===== config.mk =====
export PLATFORM = ihp-sg13g2
export DESIGN_NAME = reciprocal_divider_arbiter
export DESIGN_NICKNAME = d
export VERILOG_FILES = /design/src/rtl/reciprocal_divider_arbiter_pkg.sv /design/src/rtl/reciprocal_divider_arbiter_round_robin.sv /design/src/rtl/reciprocal_divider_arbiter.sv
export SDC_FILE = /design/constraint.sdc
export NUM_CORES = 1
export LEC_CHECK = 0
export ABC_CLOCK_PERIOD_IN_PS = 2610
export BUFFER_PORTS_ARGS = -buffer_cell sg13g2_buf_2
export CORE_MARGIN = 22
export CORE_UTILIZATION = 46
export CTS_CLUSTER_DIAMETER = 150
export DETAILED_ROUTE_END_ITERATION = 10
export HOLD_SLACK_MARGIN = 0.12
export PLACE_DENSITY_LB_ADDON = 0.2
export SETUP_SLACK_MARGIN = 0.05
export SLEW_MARGIN = 10
export SYNTH_ARGS = -nofsm -noshare
export SYNTH_HDL_FRONTEND = slang
export SYNTH_SLANG_ARGS = --single-unit

===== constraint.sdc =====
create_clock -name clk -period 2.61 [get_ports clk]
set_input_delay 0.3915 -clock clk [delete_from_list [all_inputs] [get_ports clk]]
set_output_delay 0.3915 -clock clk [all_outputs]
set_load 0.005 [all_outputs]

===== src/rtl/reciprocal_divider_arbiter_pkg.sv =====
// Shared types for the reciprocal divider arbiter: fixed-point format and FSM state encoding.
package reciprocal_divider_arbiter_pkg;

    localparam int unsigned FIXED_W = 32;
    localparam int unsigned FRAC_W  = 16;

    typedef logic signed [FIXED_W-1:0] fixed;

    typedef enum logic [1:0] {
        IDLE,
        ISSUE,
        WAIT,
        RESPOND
    } arb_state_t;

endpackage


===== src/rtl/reciprocal_divider_arbiter_round_robin.sv =====
// Combinational round-robin picker: first asserted request at or above ptr, wrapping.
module round_robin_arbiter #(
    parameter int unsigned N     = 4,
    parameter int unsigned IDX_W = $clog2(N)
) (
    input  logic [N-1:0]     req,
    input  logic [IDX_W-1:0] ptr,
    output logic [N-1:0]     grant_onehot,
    output logic [IDX_W-1:0] grant_idx,
    output logic             any
);

    int unsigned      cand;
    logic [IDX_W-1:0] idx;

    always_comb begin
        grant_onehot = '0;
        grant_idx    = '0;
        any          = 1'b0;
        cand         = 0;
        idx          = '0;
        for (int unsigned off = 0; off < N; off++) begin
            if (!any) begin
                // Wrap by subtraction so non-power-of-two N needs no modulo.
                cand = 32'(ptr) + off;
                if (cand >= N) begin
                    cand = cand - N;
                end
                idx = IDX_W'(cand);
                if (req[idx]) begin
                    any               = 1'b1;
                    grant_onehot[idx] = 1'b1;
                    grant_idx         = idx;
                end
            end
        end
    end

endmodule


===== src/rtl/reciprocal_divider_arbiter.sv =====
// Shares one reciprocal divider among NUM_REQUESTERS lanes, one division in flight.
// Optional one-entry result cache: define RECIP_DIVIDER_ARBITER_CACHE_EN.
module reciprocal_divider_arbiter
    import reciprocal_divider_arbiter_pkg::*;
#(
    parameter int unsigned NUM_REQUESTERS = 4,
    parameter int unsigned IDX_W          = $clog2(NUM_REQUESTERS)
) (
    input  logic                            clk,
    input  logic                            rst,
    input  logic [NUM_REQUESTERS-1:0]       req_s_valid,
    output logic [NUM_REQUESTERS-1:0]       req_s_ready,
    input  fixed [NUM_REQUESTERS-1:0]       req_s_data,
    output logic [NUM_REQUESTERS-1:0]       resp_m_valid,
    input  logic [NUM_REQUESTERS-1:0]       resp_m_ready,
    output fixed                            resp_m_data,
    output logic                            div_s_valid,
    input  logic                            div_s_ready,
    output fixed                            div_s_data,
    input  logic                            div_m_valid,
    output logic                            div_m_ready,
    input  fixed                            div_m_data
);

    arb_state_t       state;
    logic [IDX_W-1:0] rr_ptr;
    logic [IDX_W-1:0] grant_r;
    fixed             divisor_r;
    fixed             result_r;

    logic [NUM_REQUESTERS-1:0] pick_onehot;
    logic [IDX_W-1:0]          pick_idx;
    logic                      pick_any;
    logic [IDX_W-1:0]          next_ptr;
    fixed                      pick_data;

`ifdef RECIP_DIVIDER_ARBITER_CACHE_EN
    logic cache_valid;
    fixed cache_divisor;
    fixed cache_result;
`endif

    round_robin_arbiter #(
        .N(NUM_REQUESTERS)
    ) u_rr (
        .req          (req_s_valid),
        .ptr          (rr_ptr),
        .grant_onehot (pick_onehot),
        .grant_idx    (pick_idx),
        .any          (pick_any)
    );

    assign pick_data = req_s_data[pick_idx];
    assign next_ptr  = (pick_idx == IDX_W'(NUM_REQUESTERS - 1)) ? '0 : pick_idx + 1'b1;

    assign req_s_ready = (state == IDLE) ? pick_onehot : '0;
    assign div_s_valid = (state == ISSUE);
    assign div_s_data  = divisor_r;
    assign div_m_ready = (state == WAIT);
    assign resp_m_data = result_r;

    always_comb begin
        resp_m_valid = '0;
        if (state == RESPOND) begin
            resp_m_valid[grant_r] = 1'b1;
        end
    end

    always_ff @(posedge clk) begin
        if (rst) begin
            state     <= IDLE;
            rr_ptr    <= '0;
            grant_r   <= '0;
            divisor_r <= '0;
            result_r  <= '0;
`ifdef RECIP_DIVIDER_ARBITER_CACHE_EN
            cache_valid   <= 1'b0;
            cache_divisor <= '0;
            cache_result  <= '0;
`endif
        end else begin
            case (state)
                IDLE: begin
                    if (pick_any) begin
                        grant_r   <= pick_idx;
                        divisor_r <= pick_data;
                        rr_ptr    <= next_ptr;
`ifdef RECIP_DIVIDER_ARBITER_CACHE_EN
                        // A repeat of the last divisor skips the divider entirely.
                        if (cache_valid && (cache_divisor == pick_data)) begin
                            result_r <= cache_result;
                            state    <= RESPOND;
                        end else begin
                            state <= ISSUE;
                        end
`else
                        state <= ISSUE;
`endif
                    end
                end
                ISSUE: begin
                    if (div_s_ready) begin
                        state <= WAIT;
                    end
                end
                WAIT: begin
                    if (div_m_valid) begin
                        result_r <= div_m_data;
                        state    <= RESPOND;
`ifdef RECIP_DIVIDER_ARBITER_CACHE_EN
                        cache_valid   <= 1'b1;
                        cache_divisor <= divisor_r;
                        cache_result  <= div_m_data;
`endif
                    end
                end
                RESPOND: begin
                    if (resp_m_ready[grant_r]) begin
                        state <= IDLE;
                    end
                end
                default: state <= IDLE;
            endcase
        end
    end

endmodule


==> results of run 1 <==
## flip-flops by register name, summed over array words and instances (netlist names)
signal and count:
grant_r 2, rr_ptr 2, state 2, div_s_data 32, resp_m_data 32
## cells by family after synthesis
logic type,Yosys count,synth area share
AO/OA/AOI/OAI,178,0.216
buffers and inverters,74,0.159
flip-flops,70,0.376
multiplexers,2,0.00617
other,1,0.000797
AND/OR/NAND/NOR,238,0.242
## power by group through the flow
stage | sequential (uW) | clock (uW) | combinational, uW
4_1_cts | 1640 | 1340 | 641
3_5_place_dp | 1660 | 0 | 637
5_1_grt | 1650 | 1380 | 705
3_3_place_gp | 1650 | 0 | 625
2_1_floorplan | 1650 | 0 | 508
6_report | 1640 | 1320 | 646
## through the flow
step                hold slack [ps]  power, uW   util
floorplan                       285       2160      -
global route                    259       3740  0.602
global placement                285       2280  0.561
detailed placement              292       2290  0.561
finish                          272       3600  0.602
CTS                             252       3620  0.602
## final timing paths
| kind | start | endpoint |
|---|---|---|
| worst max-delay path | req_s_valid[1] | req_s_ready[3] |
| worst min-delay path | div_m_data[18] | resp_m_data[18] |
| worst min register to register | resp_m_data[12] | resp_m_data[12] |
| worst max register to register | rr_ptr[1] | div_s_data[27] |
## worst max-delay path, stage by stage
cell and delay (ps):
buf_2 60, buf_1 160, or2_1 130, nand4_1 240, nand2_1 140, and4_1 190, buf_2 100
## layout by cell type, fill, tap and decap left out, types with 2 or more instances in the layout
master / Yosys / final
a21oi_1: 43 / 43
tiehi: 1 / 70
nor2b_2: 2 / 2
a21oi_2: 29 / 29
or3_1: 32 / 32
buf_16: 12 / 16
nor4_2: 2 / 2
a221oi_1: 33 / 33
nor2_1: 8 / 8
nor3_1: 2 / 2
and2_1: 33 / 33
buf_1: 10 / 82
nand4_1: 2 / 2
nor2b_1: 4 / 4
o21ai_1: 68 / 68
nand3_1: 68 / 68
a21o_1: 3 / 3
inv_1: 4 / 14
buf_2: 14 / 249
nand2_1: 71 / 71
dfrbpq_1: 70 / 70
or2_1: 3 / 3
nand2b_1: 3 / 3
and4_1: 2 / 2
a22oi_1: 2 / 2
## metal layers
metal   track usage  part of all wire  up-vias
Metal1            -                 -     2708
Metal2        0.246              0.53     2371
Metal3        0.156              0.45      141
Metal4            0             0.023        7
Metal5            0            0.0011        -
## cell type report
type | count | share of cell area
timing repair buffer | 331 | 0.241
sequential | 70 | 0.290
tie | 70 | 0.0429
clock buffer | 17 | 0.0633
multi-input combinational | 418 | 0.357
clock inverter | 10 | 0.00460
inverter | 4 | 0.00184
==> metrics.md, run 1 <==
| Metric | Value |
|---|---|
| Worst Reg-to-Reg Cells | `8` |
| Share of the synthesized area in the top cell type | `0.376` |
| WP data arrival | `around 1400 ps` |
| Count leader, synth | `nand2_1` |
| Synth area leader | `dfrbpq_1` |
| Sw frac | `0.218` |
| Pint | `2820 uW` |
| Multi-input gate area | `between 0.004 and 0.005 mm2` |
| WL final | `roughly 26000 um` |
| Starting DRT DRC Count | `approximately 240` |
| Startpoint types | `input port` |
| Logic pwr share | `0.179` |
| Yosys warnings | `1` |
| I/O pin total | `246` |
| Hold Path Class | `input port to register` |
| Worst rel slew slack | `0.835` |
| Clock-pin slew on the worst setup and hold paths | `around 30 ps` |
| Failing checks | `max-fanout violations` |
| Hold Path Stages | `3` |
| Via count | `roughly 5200` |
| Grt ovf | `0` |
| Fmax achieved | `554 MHz` |
| Max cap viols | `0` |
| Cell area after synthesis | `approximately 0.0091 mm2` |
| Final setup TNS | `0 ps` |
| Worst Path Required | `2220 ps` |
| # diodes | `0` |
| Max-fanout violation count | `1` |
| Worst-path maximum fanout | `8` |
| Final setup margin | `805 ps` |
| Initial Util | `0.463` |
| Unrepaired setup endpoints after global routing | `no` |
| Placed insts | `893` |
| FP Rows | `37` |
| WL/cell | `approximately 28 um` |
| Net switching power | `785 uW` |
| Worst Setup End Kind | `output port` |
| Clock Skew | `2.91 ps` |
| Share of cells above drive strength 1 | `0.327` |
| # Post-CTS Setup Buffers | `0` |
| DR WL Metal3 | `11500 um` |
| Clk pwr share | `0.365` |
| Hpwl dp | `21600 um` |
| Flop pwr share | `0.456` |
| Cts hold-fix bufs | `0` |
| Worst IR Drop VDD | `0.0103 V` |
| Num CTS Buffers | `17` |
| R2R setup slack | `a little over 900 ps` |
| Largest net degree at the start of global routing | `17` |
| Number of remaining DRC errors | `0` |
| RD Place Congestion | `~0.61` |
| First-pass GRT wire length | `approximately 37000 um` |
| Unique masters post-synth | `35` |
| Bufs on Longest Clock Path | `2` |
| Via/cell ratio | `5.68` |
| Lkg Pwr | `roughly 0.56 uW` |
| Place WS | `about 600 ps` |
| Tapcells | `0` |
| DR pass1 iterations | `4` |
| Synth top area cells | `dfrbpq_1, nand3_1, o21ai_1` |
| Die Y | `~180 um` |
| Top cells by count, synth | `nand2_1, dfrbpq_1, nand3_1, o21ai_1, a21oi_1` |
| Final Setup Violations | `0` |
| Least-Margin Pin Slew | `between 400 and 500 ps` |
| Cells after Synth | `~560` |
| WL Metal4 | `between 500 and 600 um` |
| Die Wd | `between 150 and 200 um` |
| Core area | `about 0.020 mm2` |
| Cell Area, Placed | `0.0110 mm2` |
| Post-CTS sizing | `0` |
| Status | `finished with violations` |
| FF/Latch Area | `around 0.0034 mm2` |
| H-tree Lvls | `4` |
| Vias in the first global route | `5384` |
| Initial antenna violation count | `0` |
| Register bit total from synthesis | `70` |
| Final Max Tran Viols | `0` |
| Clk root buf | `buf_8` |
| CTS tree | `built` |
| Fillers | `1125` |
| PwrDens | `between 300 and 400 mW/mm2` |
| Non-Filler Instances | `920` |
| Post-route minimum period | `roughly 1800 ps` |
| Final Hold Fails | `0` |
| CTS sink cnt | `70` |
| DRT antenna net count | `0` |
| Worst Setup Path Type | `input port to output port` |
| Syn Area/Cell | `roughly 16 um2` |
| Metal2 WL | `13500 um` |
| Total track usage | `0.0979` |
| Sequential area share after synthesis | `0.376` |
| Area Overhead vs Synth | `30.0%` |
| Predominant post-synthesis flop cell | `dfrbpq_1` |
| Post-route cell area | `roughly 0.012 mm2` |
| Die area | `0.0341 mm2` |
| Buffers on Ports | `roughly 250` |
| Worst skew pair latency | `between 200 and 300 ps` |
| Final Cycle Share | `0.692` |
| Post-layout net count | `around 1100` |
(Power assumes the default switching activity.)
==> run 2, diff against run 1 <==
- ABC_AREA: default -> 1
- ABC_CLOCK_PERIOD_IN_PS: 2610 -> 1600
- CORE_UTILIZATION: 46 -> 44
- clock period: 2.61 -> 1.6 ns (I/O delays scaled with it)
==> run 2 against run 1 <==
Effect of this change: register-to-register slack worse by 970 ps; the run ends with max-fanout violations, negative setup slack unresolved; largest cell class unchanged; area after synthesis down 7.3%; via count grew 3.4%; synthesized cell count increased by 13%; clock power about the same; power rose to 2.7 times the previous value; sequential share of layout area is 2.1 points lower; core utilization increased by 7.7 points; routed wire length increased by 1.3%.
==> metrics.md, run 2 <==
| Metric | Value |
|---|---|
| Status | `finished with violations (unchanged)` |
| Failing checks | `max-fanout violations, negative setup slack (was max-fanout violations)` |
| Via/cell ratio | `5.05 (was 5.68)` |
| Startpoint types | `register (was input port)` |
| Worst-path maximum fanout | `7 (was 8)` |
| Share of cells above drive strength 1 | `0.348 (was 0.327)` |
| Count leader, synth | `nand3_1 (was nand2_1)` |
| Share of the synthesized area in the top cell type | `0.406 (was 0.376)` |
| Number of remaining DRC errors | `0 (unchanged)` |
| Grt ovf | `0 (unchanged)` |
| Sw frac | `0.354 (was 0.218)` |
| RD Place Congestion | `0.625 (was 0.610)` |
| Worst rel slew slack | `0.897 (was 0.835)` |
| Via count | `5403 (was 5227)` |
| Predominant post-synthesis flop cell | `dfrbpq_1 (unchanged)` |
| Syn Area/Cell | `13.3 um2 (was 16.2 um2)` |
| Fmax achieved | `~600 MHz` |
| Buffers on Ports | `245 (unchanged)` |
| Final Max Tran Viols | `0 (unchanged)` |
| FP Rows | `36 (was 37)` |
| Cells after Synth | `637 (was 563)` |
| Net switching power | `3490 uW (was 785 uW)` |
| WP data arrival | `1410 ps (about the same)` |
| Num CTS Buffers | `17 (unchanged)` |
| Clk root buf | `buf_4 (was buf_8)` |
| WL final | `25900 um (was 25600 um)` |
| I/O pin total | `246 (unchanged)` |
| DRT antenna net count | `0 (unchanged)` |
| Flop pwr share | `0.329 (was 0.456)` |
| Bufs on Longest Clock Path | `2 (unchanged)` |
| Unrepaired setup endpoints after global routing | `yes (was no)` |
| Logic pwr share | `0.540 (was 0.179)` |
| Total track usage | `0.102 (was 0.0979)` |
| Cell area after synthesis | `0.00844 mm2 (was 0.00911 mm2)` |
| Starting DRT DRC Count | `222 (was 244)` |
| CTS tree | `built (unchanged)` |
| Most frequent cells in the layout | `buf_2, nand3_1, nand2_1, tiehi, dfrbpq_1 (was buf_2, buf_1, nand2_1, dfrbpq_1, tiehi)` |
| Final setup margin | `-50.9 ps (was 805 ps)` |
| Largest net degree at the start of global routing | `17 (unchanged)` |
| Synth area leader | `dfrbpq_1 (unchanged)` |
| Unique masters post-synth | `27 (was 35)` |
| R2R setup slack | `-50 ps (was 920 ps)` |
| Cell Area, Placed | `0.0114 mm2 (was 0.0110 mm2)` |
| PwrDens | `770 mW/mm2 (was 304 mW/mm2)` |
| Post-route cell area | `0.0128 mm2 (was 0.0118 mm2)` |
| Register bit total from synthesis | `70 (unchanged)` |
| Hpwl dp | `20600 um (was 21600 um)` |
| Top cells by count, synth | `nand3_1, nand2_1, dfrbpq_1 (was nand2_1, dfrbpq_1, nand3_1, o21ai_1, a21oi_1)` |
| Worst Setup End Kind | `output port (unchanged)` |
| Max cap viols | `0 (unchanged)` |
| Placed insts | `984 (was 893)` |
| Pint | `6360 uW (was 2820 uW)` |
| # diodes | `0 (unchanged)` |
| Initial antenna violation count | `0 (unchanged)` |
| Clock Skew | `3.45 ps (was 2.91 ps)` |
| WL/cell | `24.3 um (was 27.8 um)` |
| Synth top area cells | `dfrbpq_1, nand3_1, nand2_1 (was dfrbpq_1, nand3_1, o21ai_1)` |
| CTS sink cnt | `70 (unchanged)` |
| Lkg Pwr | `0.462 uW (was 0.558 uW)` |
| Place WS | `31.7 ps (was 595 ps)` |
| Most common cell after layout, fill and taps aside | `buf_2 (unchanged)` |
| Post-route minimum period | `1650 ps` |
| DR pass1 iterations | `4 (unchanged)` |
| Worst IR Drop VDD | `0.0185 V (was 0.0103 V)` |
| First-pass GRT wire length | `37700 um (was 37300 um)` |
| Die area | `0.0333 mm2 (was 0.0341 mm2)` |
| H-tree Lvls | `4 (unchanged)` |
| Core area | `0.0188 mm2 (was 0.0197 mm2)` |
| Initial Util | `0.449 (was 0.463)` |
| Clk pwr share | `0.131 (was 0.365)` |
| Area Overhead vs Synth | `51.4% (was 30.0%)` |
| Final Hold Fails | `0 (unchanged)` |
| Yosys warnings | `1 (unchanged)` |
| Max-fanout violation count | `1 (unchanged)` |
| Final Setup Violations | `9 (was 0)` |
| Final Cycle Share | `1.03` |
| Worst skew pair latency | `330 ps (was 290 ps)` |
| Post-layout net count | `1233 (was 1084)` |
| Least-Margin Pin Slew | `259 ps (was 414 ps)` |
| Clock-pin slew on the worst setup and hold paths | `30 ps (about the same)` |
| Worst Path Required | `1360 ps (was 2220 ps)` |
| Die Wd | `183 um (was 185 um)` |
| Sequential area share after synthesis | `0.406 (was 0.376)` |
| Worst Setup Path Type | `register to output port (was input port to output port)` |
| Vias in the first global route | `5490 (was 5384)` |
| Non-Filler Instances | `1069 (was 920)` |
| Hold Path Class | `input port to register (unchanged)` |
| Die Y | `183 um (was 185 um)` |
| Tapcells | `0 (unchanged)` |
-- run 2: area by class of cell --
cell class              instances  area, um2
flip-flops and latches         70       3430
inverters                      59        336
fillers                      1010       6040
tie cells                      70        508
clock inverters                10       54.4
clock buffers                  17        392
multi-input cells             457       4140
repair buffers                386       3910
-- run 2: path summary, 6_finish.rpt --
| kind | to | startpoint | cells past startpoint |
|---|---|---|---|
| setup / recovery | req_s_ready[3] | rr_ptr[0] | 12 |
| hold / removal | div_s_data[13] | req_s_data[13] | 5 |
| setup reg to reg | div_s_data[22] | rr_ptr[0] | 17 |
| hold reg to reg | div_s_data[19] | div_s_data[19] | 2 |
-- run 2: logic make-up (layout without fill, tap and decap cells) --
| group | count (synthesis) | in the layout | synth area share |
|---|---|---|---|
| DFF | 70 | 70 | 0.406 |
| other | 1 | 70 | 0.000860 |
| buffers and inverters | 109 | 472 | 0.113 |
| xor gates and xnor gates | 2 | 2 | 0.00344 |
| and+or+nand+nor | 343 | 343 | 0.356 |
| AOI/OAI and AO/OA | 112 | 112 | 0.120 |
-- run 2: per-stage QoR --
stage	total power [uW]	TNS (ps)	hold WS, ps	util
floorplan	6510	0	317	-
global placement	7860	0	316	0.604
CTS	9450	-272	165	0.665
finish	9840	-272	190	0.679
global route	10500	-2800	179	0.679
detailed placement	7920	0	320	0.604
-- run 2: power groups by stage --
stage	Clock (uW)	Combinational, uW	Sequential (uW)
floorplan	0	3290	3220
global placement	0	4620	3240
detailed placement	0	4660	3250
CTS	1310	4900	3240
global route	1390	5880	3270
finish	1290	5320	3240
-- run 2: timing repair --
item / in CTS / in global routing
setup buffers: 8 / 18
resized for setup: 20 / 35
hold buffers: 33 / 0
pin swaps: 9 / 21
setup endpoints to repair: 16 / 36
endpoints found under the hold margin: 34 / 0
-- run 2: worst max-delay path: stages, from the launching register on --
cell      delay, ps
dfrbpq_2        220
buf_8           100
nand2_1          70
nand2_2          60
nand2_2          70
nand2_2          60
nand2_2          90
nand3_1          80
nand2_2          80
nor2_2           80
inv_2            40
nor2_2           40
buf_2            80
-- run 2: layer usage --
layer   wire, um  part of all wire  GRT usage  vias to the layer above
Metal1         -                 -          -                     2920
Metal2     13400              0.52      0.247                     2364
Metal3     11700              0.45      0.164                      119
Metal4       832             0.032    0.00460                        0
Metal5         0                 0          0                        -
==> run 3, diff against run 2 <==
--- a/constraint.sdc
+++ b/constraint.sdc
@@ -3,2 +3,2 @@
 set_output_delay 0.24 -clock clk [all_outputs]
-set_load 0.005 [all_outputs]
+set_load 0.01 [all_outputs]
==> run 3 against run 2 <==
Effect of this change: the run still ends with max-fanout violations, negative setup slack unresolved; setup slack worse by 50 ps; sequential power hardly changed; final cell count is 2.7% higher; sequential share of layout area is 1.1 points lower; largest cell class is now non-clock buffers.
==> metrics.md, run 3 (synthesis results as in run 2) <==
| Metric | Value |
|---|---|
| Status | `finished with violations (unchanged)` |
| Failing checks | `max-fanout violations, negative setup slack (unchanged)` |
| First-pass GRT wire length | `38500 um (was 37700 um)` |
| Starting DRT DRC Count | `268 (was 222)` |
| Most common cell after layout, fill and taps aside | `buf_2 (unchanged)` |
| Most frequent cells in the layout | `buf_2, nand3_1, nand2_1, tiehi, dfrbpq_1 (unchanged)` |
| R2R setup slack | `-70 ps (was -50 ps)` |
| Die Y | `183 um (unchanged)` |
| Grt ovf | `0 (unchanged)` |
| Final Hold Fails | `0 (unchanged)` |
| Unrepaired setup endpoints after global routing | `yes (unchanged)` |
| Initial Util | `0.449 (unchanged)` |
| WP data arrival | `1460 ps (was 1410 ps)` |
| Via/cell ratio | `4.95 (was 5.05)` |
| WL/cell | `23.9 um (was 24.3 um)` |
| Final Cycle Share | `1.06 (was 1.03)` |
| Lkg Pwr | `0.438 uW (was 0.462 uW)` |
| Total track usage | `0.103 (was 0.102)` |
| Logic pwr share | `0.575 (was 0.540)` |
| Clk root buf | `buf_4 (unchanged)` |
| Num CTS Buffers | `17 (unchanged)` |
| Worst Reg-to-Reg Cells | `16 (was 17)` |
| Final Setup Violations | `32 (was 9)` |
| Worst Setup Path Type | `register to output port (unchanged)` |
| Final setup margin | `-101 ps (was -50.9 ps)` |
| Worst R2R Start | `rr_ptr[0] (unchanged)` |
| Crit path from | `rr_ptr[0] (unchanged)` |
| Clock-pin slew on the worst setup and hold paths | `30 ps (about the same)` |
| Startpoint types | `register (unchanged)` |
| Buffers on Ports | `245 (unchanged)` |
| Core area | `0.0188 mm2 (unchanged)` |
| Number of remaining DRC errors | `0 (unchanged)` |
| Worst rel slew slack | `0.898 (was 0.897)` |
| DR pass1 iterations | `4 (unchanged)` |
| Post-route cell area | `0.0133 mm2 (was 0.0128 mm2)` |
| Clock Skew | `3.59 ps (was 3.45 ps)` |
| Flop pwr share | `0.304 (was 0.329)` |
| GRT Max-Usage Layer | `Metal2 (unchanged)` |
| Metal2 usage | `0.260 (was 0.247)` |
| PwrDens | `799 mW/mm2 (was 770 mW/mm2)` |
| Max cap viols | `0 (unchanged)` |
| Non-Filler Instances | `1098 (was 1069)` |
| Worst r2r dst | `div_s_data[14] (was div_s_data[22])` |
| Max-fanout violation count | `1 (unchanged)` |
| Tapcells | `0 (unchanged)` |
| Worst Path Required | `1360 ps (about the same)` |
| Clk pwr share | `0.121 (was 0.131)` |
| Fmax achieved | `588 MHz (was 606 MHz)` |
| Least-Margin Pin Slew | `255 ps (was 259 ps)` |
| GR Util Metal3 | `0.163 (was 0.164)` |
| Largest net degree at the start of global routing | `17 (unchanged)` |
| Pint | `6890 uW (was 6360 uW)` |
| Metal4 usage | `0.00203 (was 0.00460)` |
| Worst IR Drop VDD | `0.0190 V (was 0.0185 V)` |
| Vias in the first global route | `5654 (was 5490)` |
| Final Max Tran Viols | `0 (unchanged)` |
| Area Overhead vs Synth | `57.6% (was 51.4%)` |
| # diodes | `0 (unchanged)` |
| Fillers | `969 (was 1010)` |
| Die area | `0.0333 mm2 (unchanged)` |
| Cell Area, Placed | `0.0113 mm2 (was 0.0114 mm2)` |
| Share of cells above drive strength 1 | `0.373 (was 0.348)` |
| Post-route minimum period | `1700 ps (was 1650 ps)` |
| CTS sink cnt | `70 (unchanged)` |
| Worst Setup End Kind | `output port (unchanged)` |
| I/O pin total | `246 (unchanged)` |
| Worst-path maximum fanout | `7 (unchanged)` |
| H-tree Lvls | `4 (unchanged)` |
| DRT antenna net count | `0 (unchanged)` |
| Bufs on Longest Clock Path | `2 (unchanged)` |
| CTS tree | `built (unchanged)` |
| Via count | `5431 (was 5403)` |
| Net switching power | `3740 uW (was 3490 uW)` |
| CP Capture Point | `req_s_ready[3] (unchanged)` |
| Sw frac | `0.352 (was 0.354)` |
| WL final | `26200 um (was 25900 um)` |
| FP Rows | `36 (unchanged)` |
| RD Place Congestion | `0.628 (was 0.625)` |
| Placed insts | `987 (was 984)` |
| Die Wd | `183 um (unchanged)` |
| Hpwl dp | `20600 um (about the same)` |
| Initial antenna violation count | `0 (unchanged)` |
| Hold Path Class | `input port to register (unchanged)` |
| Worst skew pair latency | `340 ps (was 330 ps)` |
| Post-layout net count | `1262 (was 1233)` |
run 3: how the worst min path moves through the flow:
stage                         from              to  slack, ps  cells past startpoint
global placement    resp_m_data[2]  resp_m_data[2]        320                      2
global route        req_s_data[20]  div_s_data[20]        180                      5
floorplan               grant_r[0]      grant_r[0]        330                      2
CTS                 req_s_data[21]  div_s_data[21]        160                      5
detailed placement  resp_m_data[3]  resp_m_data[3]        320                      2
finish               req_s_data[7]   div_s_data[7]        180                      5
run 3: metrics by stage:
stage	setup TNS, ps	setup slack [ps]	total power, uW	utilization	hold slack, ps
3_3_place_gp	0	50.9	7850	0.601	317
5_1_grt	-5960	-204	11400	0.707	178
2_1_floorplan	0	78.5	6590	-	327
6_report	-1340	-101	10600	0.707	181
4_1_cts	-230	-53.4	9590	0.672	162
3_5_place_dp	0	29.3	7880	0.601	320
run 3: layer usage:
metal | wire [um] | share of wire
Metal5 | 0 | 0
Metal4 | 727 | 0.028
Metal3 | 11300 | 0.43
Metal2 | 14200 | 0.54
run 3: what timing repair did:
action | CTS | global route
cloned | 0 | 0
pin swaps | 12 | 30
endpoints found under the hold margin | 33 | 0
gates resized for setup | 21 | 102
setup buffers | 36 | 29
endpoints found under the setup margin | 23 | 41
hold buffers | 33 | 0
run 3: worst max-delay path, cell delays in order, from the launching register on:
cell      delay, ps
dfrbpq_2        210
buf_8            90
nand2_2          40
nand2_2          70
nor2_2           90
nand3_1         130
buf_1           110
nand3_1          60
nand2_2          70
nor2_2           70
inv_2            40
nor2_2           50
buf_2            90
run 3: area by class of cell:
class | count | area [um2] | share of cell area
flip-flops and latches | 70 | 3430 | 0.258
clock buffers | 17 | 392 | 0.0295
tie cells | 70 | 508 | 0.0382
clock inverters | 10 | 54.4 | 0.00409
inverters | 59 | 352 | 0.0265
repair buffers | 415 | 4370 | 0.328
multi-input cells | 457 | 4190 | 0.315
run 3: power by group through the flow:
stage / Clock (uW) / Sequential [uW] / Combinational (uW)
CTS: 1320 / 3230 / 5040
detailed placement: 0 / 3250 / 4630
floorplan: 0 / 3290 / 3300
global route: 1390 / 3270 / 6720
finish: 1280 / 3230 / 6110
global placement: 0 / 3240 / 4610
